===== config.mk =====
export PLATFORM = ihp-sg13g2
export DESIGN_NAME = wb_port_arbiter_flat
export DESIGN_NICKNAME = d
export VERILOG_FILES = /design/src/rtl/wb_port_arbiter_if.sv /design/src/rtl/wb_port_arbiter.sv /design/src/flat_wrapper.sv
export SDC_FILE = /design/constraint.sdc
export NUM_CORES = 1
export LEC_CHECK = 0
export ABC_AREA = 1
export BUFFER_PORTS_ARGS = -buffer_cell sg13g2_buf_2
export CAP_MARGIN = 20
export CORE_ASPECT_RATIO = 0.9
export CORE_UTILIZATION = 30
export DETAILED_ROUTE_END_ITERATION = 8
export HOLD_SLACK_MARGIN = 0.1
export PLACE_DENSITY_LB_ADDON = 0.08
export SKIP_CTS_REPAIR_TIMING = 1
export SLEW_MARGIN = 0
export SYNTH_ARGS = -nofsm -noshare
export SYNTH_HDL_FRONTEND = slang
export SYNTH_SLANG_ARGS = --single-unit

===== constraint.sdc =====
create_clock -name clk -period 4.2 [get_ports clk]
set_clock_uncertainty 0.1 [all_clocks]
set_input_delay 0.84 -clock clk [delete_from_list [all_inputs] [get_ports clk]]
set_output_delay 0.84 -clock clk [all_outputs]
set_load 0.05 [all_outputs]

===== src/rtl/wb_port_arbiter_if.sv =====
// Writeback arbiter bus: four FU result lanes in, two register-file write ports out,
// plus the branch flush/clear controls that act on buffered results.
interface wb_port_arbiter_if #(
    parameter int PW  = 64,
    parameter int CK  = 4,
    parameter int CKL = 2
);
    logic [3:0]      lane_valid_i;
    logic [4*PW-1:0] lane_payload_i;
    logic [4*CK-1:0] lane_mask_i;
    logic [3:0]      lane_ready_o;
    logic            flush_i;
    logic            clear_i;
    logic [CKL-1:0]  tag_i;
    logic [1:0]      port_valid_o;
    logic [2*PW-1:0] port_payload_o;
    logic [3:0]      port_lane_o;

    modport master (
        output lane_valid_i, lane_payload_i, lane_mask_i, flush_i, clear_i, tag_i,
        input  lane_ready_o, port_valid_o, port_payload_o, port_lane_o
    );

    modport slave (
        input  lane_valid_i, lane_payload_i, lane_mask_i, flush_i, clear_i, tag_i,
        output lane_ready_o, port_valid_o, port_payload_o, port_lane_o
    );
endinterface


===== src/rtl/wb_port_arbiter.sv =====
// Per-lane 2-deep result FIFOs feeding two writeback ports through a round-robin
// grant, with branch-mask based squash (flush) and resolve (clear) of buffered entries.
module wb_port_arbiter #(
    parameter int PW  = 64,
    parameter int CK  = 4,
    parameter int CKL = 2
) (
    input  logic             clk,
    input  logic             reset,
    wb_port_arbiter_if.slave bus
);
    logic [CK-1:0]   tagBit;
    logic [CK-1:0]   clearMask;
    logic [3:0]      laneReady;
    logic [3:0]      headLive;
    logic [3:0]      pop;
    logic [PW-1:0]   headPayload [4];
    logic [1:0]      rrReg, rrNext;
    logic [1:0]      portValidReg;
    logic [2*PW-1:0] portPayloadReg;
    logic [3:0]      portLaneReg;
    logic            g0Valid, g1Valid;
    logic [1:0]      g0Lane, g1Lane, scanLane;

    assign tagBit    = CK'(1) << bus.tag_i;
    // Flush wins over clear when both arrive together.
    assign clearMask = (bus.clear_i && !bus.flush_i) ? tagBit : '0;

    for (genvar gi = 0; gi < 4; gi++) begin : gLane
        logic [1:0]    countReg, countNext;
        logic [PW-1:0] payloadReg [2];
        logic [PW-1:0] payloadNext [2];
        logic [CK-1:0] maskReg [2];
        logic [CK-1:0] maskNext [2];
        logic [PW-1:0] inPayload;
        logic [CK-1:0] inMask;
        logic [1:0]    drop, keep;
        logic          pushStore;

        assign inPayload       = bus.lane_payload_i[gi*PW +: PW];
        assign inMask          = bus.lane_mask_i[gi*CK +: CK];
        assign laneReady[gi]   = (countReg < 2'd2);
        assign drop[0]         = bus.flush_i && (countReg > 2'd0) && ((maskReg[0] & tagBit) != '0);
        assign drop[1]         = bus.flush_i && (countReg > 2'd1) && ((maskReg[1] & tagBit) != '0);
        assign headLive[gi]    = (countReg != 2'd0) && !drop[0];
        assign headPayload[gi] = payloadReg[0];
        assign keep[0]         = headLive[gi] && !pop[gi];
        assign keep[1]         = (countReg > 2'd1) && !drop[1];
        // A squashed incoming result is accepted (ready was high) but never stored.
        assign pushStore = bus.lane_valid_i[gi] && laneReady[gi]
                           && !(bus.flush_i && ((inMask & tagBit) != '0));

        // Slot 0 is always the head: survivors compact toward it, then the push lands behind.
        always_comb begin
            payloadNext[0] = payloadReg[0];
            payloadNext[1] = payloadReg[1];
            maskNext[0]    = maskReg[0] & ~clearMask;
            maskNext[1]    = maskReg[1] & ~clearMask;
            countNext      = 2'd0;
            if (keep[0]) begin
                countNext = 2'd1;
            end
            if (keep[1]) begin
                if (!keep[0]) begin
                    payloadNext[0] = payloadReg[1];
                    maskNext[0]    = maskReg[1] & ~clearMask;
                end
                countNext = countNext + 2'd1;
            end
            if (pushStore) begin
                if (countNext == 2'd0) begin
                    payloadNext[0] = inPayload;
                    maskNext[0]    = inMask & ~clearMask;
                end else begin
                    payloadNext[1] = inPayload;
                    maskNext[1]    = inMask & ~clearMask;
                end
                countNext = countNext + 2'd1;
            end
        end

        always_ff @(posedge clk) begin
            if (reset) begin
                countReg <= 2'd0;
            end else begin
                countReg <= countNext;
            end
            payloadReg[0] <= payloadNext[0];
            payloadReg[1] <= payloadNext[1];
            maskReg[0]    <= maskNext[0];
            maskReg[1]    <= maskNext[1];
        end
    end

    // Scan four lanes starting at rr; the first two live heads take ports 0 and 1.
    always_comb begin
        g0Valid  = 1'b0;
        g1Valid  = 1'b0;
        g0Lane   = 2'd0;
        g1Lane   = 2'd0;
        pop      = '0;
        rrNext   = rrReg;
        scanLane = 2'd0;
        for (int i = 0; i < 4; i++) begin
            scanLane = rrReg + 2'(i);
            if (headLive[scanLane] && !g1Valid) begin
                pop[scanLane] = 1'b1;
                rrNext        = scanLane + 2'd1;
                if (!g0Valid) begin
                    g0Valid = 1'b1;
                    g0Lane  = scanLane;
                end else begin
                    g1Valid = 1'b1;
                    g1Lane  = scanLane;
                end
            end
        end
    end

    always_ff @(posedge clk) begin
        if (reset) begin
            rrReg          <= 2'd0;
            portValidReg   <= 2'b00;
            portPayloadReg <= '0;
            portLaneReg    <= 4'd0;
        end else begin
            rrReg        <= rrNext;
            portValidReg <= {g1Valid, g0Valid};
            if (g0Valid) begin
                portPayloadReg[PW-1:0] <= headPayload[g0Lane];
                portLaneReg[1:0]       <= g0Lane;
            end
            if (g1Valid) begin
                portPayloadReg[2*PW-1:PW] <= headPayload[g1Lane];
                portLaneReg[3:2]          <= g1Lane;
            end
        end
    end

    assign bus.lane_ready_o   = laneReady;
    assign bus.port_valid_o   = portValidReg;
    assign bus.port_payload_o = portPayloadReg;
    assign bus.port_lane_o    = portLaneReg;
endmodule


===== src/flat_wrapper.sv =====
// flat-port wrapper written by rule: the top's interface ports become plain ports
module wb_port_arbiter_flat 
#(
    parameter int PW  = 64,
    parameter int CK  = 4,
    parameter int CKL = 2
)
  (clk, reset, bus_lane_valid_i, bus_lane_payload_i, bus_lane_mask_i, bus_flush_i, bus_clear_i, bus_tag_i, bus_lane_ready_o, bus_port_valid_o, bus_port_payload_o, bus_port_lane_o);
  wb_port_arbiter_if #(.PW(PW), .CK(CK), .CKL(CKL)) bus_i ();
  input  logic clk;
  input  logic reset;
  input wire logic [$bits(bus_i.lane_valid_i)-1:0] bus_lane_valid_i;
  input wire logic [$bits(bus_i.lane_payload_i)-1:0] bus_lane_payload_i;
  input wire logic [$bits(bus_i.lane_mask_i)-1:0] bus_lane_mask_i;
  input wire logic [$bits(bus_i.flush_i)-1:0] bus_flush_i;
  input wire logic [$bits(bus_i.clear_i)-1:0] bus_clear_i;
  input wire logic [$bits(bus_i.tag_i)-1:0] bus_tag_i;
  output wire logic [$bits(bus_i.lane_ready_o)-1:0] bus_lane_ready_o;
  output wire logic [$bits(bus_i.port_valid_o)-1:0] bus_port_valid_o;
  output wire logic [$bits(bus_i.port_payload_o)-1:0] bus_port_payload_o;
  output wire logic [$bits(bus_i.port_lane_o)-1:0] bus_port_lane_o;
  assign bus_i.lane_valid_i = bus_lane_valid_i;
  assign bus_i.lane_payload_i = bus_lane_payload_i;
  assign bus_i.lane_mask_i = bus_lane_mask_i;
  assign bus_i.flush_i = bus_flush_i;
  assign bus_i.clear_i = bus_clear_i;
  assign bus_i.tag_i = bus_tag_i;
  assign bus_lane_ready_o = bus_i.lane_ready_o;
  assign bus_port_valid_o = bus_i.port_valid_o;
  assign bus_port_payload_o = bus_i.port_payload_o;
  assign bus_port_lane_o = bus_i.port_lane_o;
  wb_port_arbiter #(.PW(PW), .CK(CK), .CKL(CKL)) u_core (.clk(clk), .reset(reset), .bus(bus_i));
endmodule

Word-level counts from Yosys, hierarchy flattened
Memories as Yosys holds them, arrays and structs flattened. Cells that the tools add are included.

Output and inout bits: 138. Latch bits: 0. Memories: 8. Flip-flop bits (word level): 144. Word-level logic and storage cells: 278. Memory bits (read-only): 0. Bits of input ports: 282. Memory bits (writable): 544.

Memory list: u_core.gLane[0].payloadReg (depth 2, bits a word 64, rd ports 2, clocked after memory_dff 0, wr ports 2, line wb_port_arbiter.sv:31) `logic [PW-1:0] payloadReg [2];`; u_core.gLane[1].payloadReg (depth 2, bits a word 64, rd ports 2, clocked after memory_dff 0, wr ports 2, line wb_port_arbiter.sv:31); u_core.gLane[2].payloadReg (depth 2, bits a word 64, rd ports 2, clocked after memory_dff 0, wr ports 2, line wb_port_arbiter.sv:31); u_core.gLane[3].payloadReg (depth 2, bits a word 64, rd ports 2, clocked after memory_dff 0, wr ports 2, line wb_port_arbiter.sv:31); u_core.gLane[0].maskReg (depth 2, bits a word 4, rd ports 2, clocked after memory_dff 0, wr ports 2, line wb_port_arbiter.sv:33) `logic [CK-1:0] maskReg [2];`; u_core.gLane[1].maskReg (depth 2, bits a word 4, rd ports 2, clocked after memory_dff 0, wr ports 2, line wb_port_arbiter.sv:33); 2 more memories.

Multipliers: 0. Add/sub/neg operators: 14. Multiplexer cells: 106. Bitwise operators: 30. Equal/unequal tests: 0. Reductions and logical operators: 87. Shift-type cells: 1. Magnitude comparators: 22. Divide/modulo/power cells: 0.

Operators by type and width (number): 64-bit two-way mux (20); 128-bit two-way mux (4); 64-bit binary-select mux with 2-bit select (2); 4-bit bitwise AND (24); 4-bit two-way mux (21); 4-bit nonzero test (13); 2-bit two-way mux (25); 1-bit logical AND (47); 8-bit two-way mux (4); 1-bit two-way mux (22); 1-bit logical NOT (19); 2-bit by 1-bit adder with 2-bit output (second input constant) (8); 2-bit by 1-bit greater-than comparator with 1-bit output (second input constant) (8); 2-bit by 3-bit less-than comparator with 1-bit output (second input constant) (4); 4-bit bitwise OR (3); 1-bit by 1-bit adder with 2-bit output (second input constant) (4); 1-bit binary-select mux with 2-bit select (4); 1-bit demux with 2-bit select (4); 2-bit by 1-bit >= comparator with 1-bit output (second input constant) (4); 2-bit logical NOT (4); 2-bit less-than comparator (second input constant) (4); 2-bit nonzero test (4); 3-bit >= comparator (second input constant) (2); 2-bit NOT with 3-bit output (2); 3 further kinds (4).

Longest topological paths before layout
Gate-level depths: netlist of run 1.

Depth in word-level cells: 25. Depth in mapped cells: 27. Depth with buffers taken out: 22.

Least setup slack after synthesis of run 1
Ideal clock, no wire load.

Kind: input-to-reg. Start: input bus_tag_i[0]. End: memory u_core.gLane[0].payloadReg[0][47]. Data arrival time: 2.405 ns. Library setup time: 0.125 ns. Path buffers: 5. Slack: 1.570 ns. Cell stages on the path: 23. Data required time: 3.975 ns. Cells stage by stage: buf_16 nand2_2 buf_8 nor2b_2 nor2_2 nand2_2 nand2_2 nand3_1 nand2_2 inv_2 o21ai_1 a21oi_2 nand2_2 inv_4 o21ai_1 nand2_2 buf_8 nand2_2 inv_8 buf_16 buf_16 nand2_2 nand3_1.

RTL lines: from (decl) (line flat_wrapper.sv:17) `input wire logic [$bits(bus_i.tag_i)-1:0] bus_tag_i;`; to (decl) (line wb_port_arbiter.sv:31).

Worst setup path in the final report of run 1
Start: input bus_tag_i[0]. End: register u_core.portPayloadReg[96] (netlist: u_core.bus.port_payload_o[96]).

Longest elaborated chain between the ends: 21. Elaborated cells on any way between the ends: 52. Those cells by class: 1 x shift; 26 x mux; 5 x bitwise; 20 x reduce/logical.

RTL lines: 1-bit by 2-bit left shift with 4-bit output (*) (line wb_port_arbiter.sv:25) `assign tagBit = CK'(1) << bus.tag_i;`; 4-bit bitwise AND (line wb_port_arbiter.sv:43) `assign drop[0] = bus.flush_i && (countReg > 2'd0) && ((maskReg[0] & tagBit) != '0);`; 4-bit nonzero test (line wb_port_arbiter.sv:43); 1-bit logical AND (line wb_port_arbiter.sv:43); 1-bit logical NOT (line wb_port_arbiter.sv:45) `assign headLive[gi] = (countReg != 2'd0) && !drop[0];`; 1-bit logical AND (line wb_port_arbiter.sv:45); 1-bit binary-select mux with 2-bit select (line wb_port_arbiter.sv:106) `if (headLive[scanLane] && !g1Valid) begin`; 1-bit two-way mux (implied by the code) (line wb_port_arbiter.sv:106); [... 4 more ...]; 1-bit logical AND (line wb_port_arbiter.sv:106); 1-bit two-way mux (line wb_port_arbiter.sv:106); 1-bit logical NOT (line wb_port_arbiter.sv:106); 1-bit logical AND (line wb_port_arbiter.sv:106); 2-bit two-way mux (line wb_port_arbiter.sv:106); 2-bit NOT with 3-bit output (implied by the code) (line wb_port_arbiter.sv:134) `portPayloadReg[2*PW-1:PW] <= headPayload[g1Lane];`; 64-bit binary-select mux with 2-bit select (line wb_port_arbiter.sv:134); 64-bit two-way mux (implied by the code) (2 in a row) (line wb_port_arbiter.sv:134); to (signal, indexed assignment) (line wb_port_arbiter.sv:130) `portPayloadReg[PW-1:0] <= headPayload[g0Lane];`; to (signal, indexed assignment) (line wb_port_arbiter.sv:134); to (decl) (line wb_port_arbiter.sv:20) `logic [2*PW-1:0] portPayloadReg;`.

Mark *: on every way between the ends. The rest lies on a longest branch, timed or not. The select of a mux whose other input is x is not followed. A chain may end at the register's enable or synchronous reset.

==> results of run 1 <==
[critical path: stages]
cell and delay [ps]:
buf_2 110, nand2_2 130, nor2_1 100, nor2_2 60
nand2_2 40, nand2_2 50, nand3_1 80, a21oi_1 100
nor2_1 120, nand2_1 100, nor2b_2 120, a21oi_2 150
buf_2 180, buf_4 160, buf_2 140, buf_1 200
buf_1 180, buf_1 200, nand3_1 120, nand3_1 60
nand2_1 80, a21oi_1 60
[flip-flops by register name (all words and copies together), names as in the netlist]
register and count:
u_core.gLane.payloadReg 512, u_core.bus.port_payload_o 128, u_core.gLane.maskReg 32, u_core.gLane.countReg 8, u_core.bus.port_lane_o 4, u_core.bus.port_valid_o 2
u_core.rrReg 2
[cells by family after synthesis]
kind of cell | after synthesis | share of synthesized area
XOR/XNOR | 2 | 0.000459
AND/OR/NAND/NOR | 2021 | 0.258
buffers and inverters | 393 | 0.0726
other | 1 | 0.000115
AO/OA/AOI/OAI | 431 | 0.0625
flip-flops | 688 | 0.533
multiplexers | 256 | 0.0735
[area by class of cell]
type	count	area [um2]	area share
flip-flops and latches	688	33700	0.441
multi-input cells	2710	24900	0.326
inverters	112	695	0.00909
repair buffers	830	7000	0.0916
clock buffers	113	5130	0.0670
tie cells	688	4990	0.0653
[per-layer routing]
| metal | up-vias | GRT usage |
|---|---|---|
| Metal5 | - | 0 |
| Metal4 | 6 | 0.000508 |
| Metal3 | 345 | 0.199 |
| Metal2 | 13000 | 0.182 |
| Metal1 | 15100 | - |
[through the flow]
stage	cell area (um2)	total power [mW]	instances	hold slack [ps]	util
floorplan	68200	18.5	4479	179	-
global placement	71300	21.3	5027	193	0.342
detailed placement	71300	21.3	5028	197	0.342
CTS	76500	27.4	5141	205	0.367
global route	76500	28.6	5141	220	0.367
finish	76500	27.2	5141	203	0.367
[cell usage in the layout (no fill, tap or decap), types with 4 or more instances in the layout]
| master | n |
|---|---|
| inv_1 | 97 |
| inv_4 | 7 |
| mux2_1 | 256 |
| buf_1 | 356 |
| a22oi_1 | 14 |
| nand2_1 | 1037 |
| a21oi_1 | 172 |
| nor2b_1 | 70 |
| nor2_2 | 11 |
| nor2b_2 | 5 |
| nand2_2 | 51 |
| inv_2 | 5 |
| dfrbpq_1 | 688 |
| buf_2 | 459 |
| buf_4 | 11 |
| nand4_1 | 5 |
| buf_8 | 4 |
| nand3_1 | 571 |
| tiehi | 688 |
| buf_16 | 113 |
| o21ai_1 | 242 |
| nand2b_1 | 57 |
| nor3_1 | 50 |
| nor2_1 | 162 |
[final timing paths]
check | startpoint | to | slack [ps] | depth (start not counted)
setup / recovery | bus_tag_i[0] | u_core.bus.port_payload_o[96] | 960 | 22
hold / removal | u_core.gLane[0].payloadReg[0][123] | u_core.gLane[0].payloadReg[0][59] | 200 | 2
setup reg to reg | u_core.rrReg[0] | u_core.bus.port_payload_o[96] | 1130 | 21
hold reg to reg | u_core.gLane[0].payloadReg[0][123] | u_core.gLane[0].payloadReg[0][59] | 200 | 2
[power by group through the flow]
stage	clock network [mW]	registers, mW	logic [mW]
6_report	6.01	13.7	7.41
3_3_place_gp	0	13.9	7.38
5_1_grt	6.33	14.1	8.24
3_5_place_dp	0	13.9	7.36
2_1_floorplan	0	13.6	4.92
4_1_cts	6.09	13.8	7.42
==> results.toml, run 1 <==
[timing]
tns_ps = 0
hold_viol_final = 0
layout_min_cycle_time_ps = 3240
worst_slack_ps = 959
worstMarginPinSlew_ps = 648
slew_violations = 0
drv_fanout = 1
rsz0062_at_grt = "false"
max_freq_ghz = 0.309
relSlewSlack = 0.742
setup_violations = 0
post-route-period-util = 0.772

[logic_synthesis]
avgSynthCellArea_um2 = 16.7
synth.top_cell.area_share = 0.533
yosysSeqAreaShare = 0.533
synth_area_leaders = "dfrbpq_1 (53%), nand2_1 (12%), nand3_1 (8.2%), mux2_1 (7.3%), o21ai_1 (3.5%)"
synth_most_common_cell = "nand2_1"
yosysTopAreaCell = "dfrbpq_1"
netlist_area_mm2 = 0.0632
yosysWarnings = 1
synth-seq-cells = 688
synth_ff_type = "dfrbpq_1"
synthCells = 3792
ys_top_cells_by_count = "nand2_1 (1,037), dfrbpq_1 (688), nand3_1 (571)"
ys_types = 31

[placed_design]
io_buffer_count = 419
hpwlAfterDp_um = 154000
gp_congestion = 0.517
pre_cts_ws_ps = 653

[floorplanning]
pin_count = 420
die_h_um = 471
start_util = 0.304
die_w_um = 519
core_area_mm2 = 0.208
nWellTaps = 0
num_rows = 114
die-area_mm2 = 0.244

[power_and_ir_drop]
swShare = 0.302
intPower_mw = 19.0
clockPowerShare = 0.221
combinationalPowerShare = 0.273
p_seq_frac = 0.506
p_sw_mw = 8.19
leakage_nw = 8570
vdd_drop_max_mv = 9.69
p_per_area_mw_per_mm2 = 355

[clocking]
cts_tree = "done"
cts_buffers = 103
clk_pin_slew_worst_paths_ps = 30
clk_latency_ps = 370
cts_buffer_depth = 3
clkSinkCount = 688
cts_max_level = 4
cts-root-buf = "buf_16"

[detailed_routing]
route.metal3.wl_um = 105000
wirelength_um = 184000
drtAntennaViolNets = 0
via_count = 28500
wl_per_cell_um = 35.9
wl_metal2_um = 76900
drt_iter0_drc = 1383
wl_metal4_um = 2420
drc = 0
avgViaCountPerCell = 5.54
drt_first_pass_iters = 5
topRoutingLayerUsed = "Metal5"

[cells_and_area]
fill_cells = 13600
nets = 5415
num_antenna_cells = 0
drive_gt1_frac = 0.131
layout-area-overhead-vs-synth_pct = 20.9

[critical_path]
critPathRequiredTime_ps = 4340
cp-start-kind = "input port"
crit_type = "in -> reg"
worstPathMaxFanout = 8
endpoint_kind = "flip-flop"
arrival_ps = 3380

[global_route]
antenna_found_initial = 0
grt_max_degree = 17
overflow = 0
grt_pass1_wl_um = 256000
grt_usage = 0.0963
grt_pass1_vias = 31100

[min_path]
hp-class = "reg -> reg"

[outcome]
status = "finished with violations"
failed_checks = "max-fanout violations"

[flow_run]
maxCapViolations = 0
No activity file was read; power rests on OpenSTA's default activity.
==> run 2: changes to the inputs <==
clock period = 2.61 ns   (was 4.2 ns; I/O delays follow)
==> results.toml, run 2 (synthesis results as in run 1) <==
[flow_run]
maxCapViolations = 0

[placed_design]
gp_congestion = 0.508
pre_cts_ws_ps = -248
hpwlAfterDp_um = 157000
io_buffer_count = 419
place_area_mm2 = 0.0764

[timing]
holdWs_ps = 200
layout_min_cycle_time_ps = 2460
hold_viol_final = 0
slew_violations = 0
post-route-period-util = 0.942
rsz0062_at_grt = "false"
setup_violations = 0
worstMarginPinSlew_ps = 513
max_freq_ghz = 0.407
drv_fanout = 1
worst_slack_ps = 152
relSlewSlack = 0.796

[global_route]
grt_max_degree = 17
grt_pass1_vias = 31400
globalRoutemetal2Util = 0.186
grt_use_metal4 = 0.000339
overflow = 0
gr-max-usage-layer = "Metal3"
grt_pass1_wl_um = 260000
grt_usage = 0.0978
grtUsagemetal3 = 0.202
antenna_found_initial = 0

[critical_path]
crit_type = "in -> reg"
critPathRequiredTime_ps = 2750
arrival_ps = 2600
endpoint_kind = "flip-flop"
cp-start-kind = "input port"
worstPathMaxFanout = 7

[power_and_ir_drop]
swShare = 0.298
p_per_area_mw_per_mm2 = 566
finalPower_mw = 46.1
vdd_drop_max_mv = 20.6
p_sw_mw = 13.8
leakage_nw = 8390
combinationalPowerShare = 0.310
intPower_mw = 32.4
p_seq_frac = 0.480
clockPowerShare = 0.210

[floorplanning]
die_h_um = 471
die_w_um = 519
nWellTaps = 0
num_rows = 114
core_area_mm2 = 0.208
start_util = 0.304
pin_count = 420
die-area_mm2 = 0.244

[detailed_routing]
avgViaCountPerCell = 5.44
wl_per_cell_um = 35.1
drc = 0
drt_iter0_drc = 1422
drtAntennaViolNets = 0
wirelength_um = 188000
via_count = 29100
drt_first_pass_iters = 4

[cells_and_area]
top_register = "u_core.gLane.payloadReg"
final_common_cell = "nand2_1"
num_antenna_cells = 0
largest_reg_flops = 512
drive_gt1_frac = 0.183
layout-area-overhead-vs-synth_pct = 28.9
post-route-cell-area_mm2 = 0.0815
final_cell_mix = "nand2_1 (1,035), dfrbpq_1 (688), tiehi (688)"
final_util = 0.391
nets = 5620

[outcome]
status = "finished with violations"
failed_checks = "max-fanout violations"

[clocking]
clk_latency_ps = 370
clkSinkCount = 688
clk_pin_slew_worst_paths_ps = 20
cts_buffers = 103
cts_buffer_depth = 3
cts_tree = "done"
cts_max_level = 4
cts-root-buf = "buf_16"

[min_path]
hp-class = "reg -> reg"
run 2: area by class of cell:
type	count	area (um2)
Multi-Input combinational cell	2710	24900
Tie cell	688	4990
Inverter	112	699
Sequential cell	688	33700
Fill cell	13300	127000
Clock buffer	113	5130
Timing Repair Buffer	1035	12100
run 2: layer usage:
layer | wire, um | vias to the layer above
Metal1 | - | 15600
Metal2 | 78800 | 13100
Metal3 | 106000 | 438
Metal4 | 3170 | 8
Metal5 | 101 | -
run 2: final timing paths:
check | from | end | slack, ps | cells after the start
worst max-delay path | bus_tag_i[0] | u_core.bus.port_payload_o[110] | 150 | 19
worst min-delay path | u_core.gLane[0].payloadReg[0][123] | u_core.gLane[0].payloadReg[0][59] | 200 | 2
worst max register to register | u_core.gLane[2].maskReg[0][3] | u_core.gLane[0].payloadReg[0][66] | 250 | 18
worst min register to register | u_core.gLane[0].payloadReg[0][123] | u_core.gLane[0].payloadReg[0][59] | 200 | 2
run 2: critical path, stage by stage:
cell     delay (ps)
buf_2           110
nand2_2         120
nor2_1          100
nor2_2           60
nand2_2          40
nand2_2          60
nand3_1          80
a21oi_1         120
nor2_1          120
nand2_1         100
buf_1            90
nor2b_2         100
a22oi_1         130
nor2b_2         180
buf_4           180
buf_4           150
nand3_1         190
nand2_1          70
a21oi_1          60
run 2: per-stage QoR:
stage          instances  setup TNS [ps]
6_report            5346               0
5_1_grt             5346               0
4_1_cts             5346               0
3_5_place_dp        5233          -65800
3_3_place_gp        5231          -62830
2_1_floorplan       4479               0
run 2: power groups by stage:
stage / sequential (mW) / clock, mW / combinational, mW
2_1_floorplan: 21.8 / 0 / 7.92
3_3_place_gp: 22.4 / 0 / 14.3
3_5_place_dp: 22.4 / 0 / 14.2
4_1_cts: 22.3 / 9.83 / 14.3
5_1_grt: 22.6 / 10.2 / 15.7
6_report: 22.1 / 9.71 / 14.3
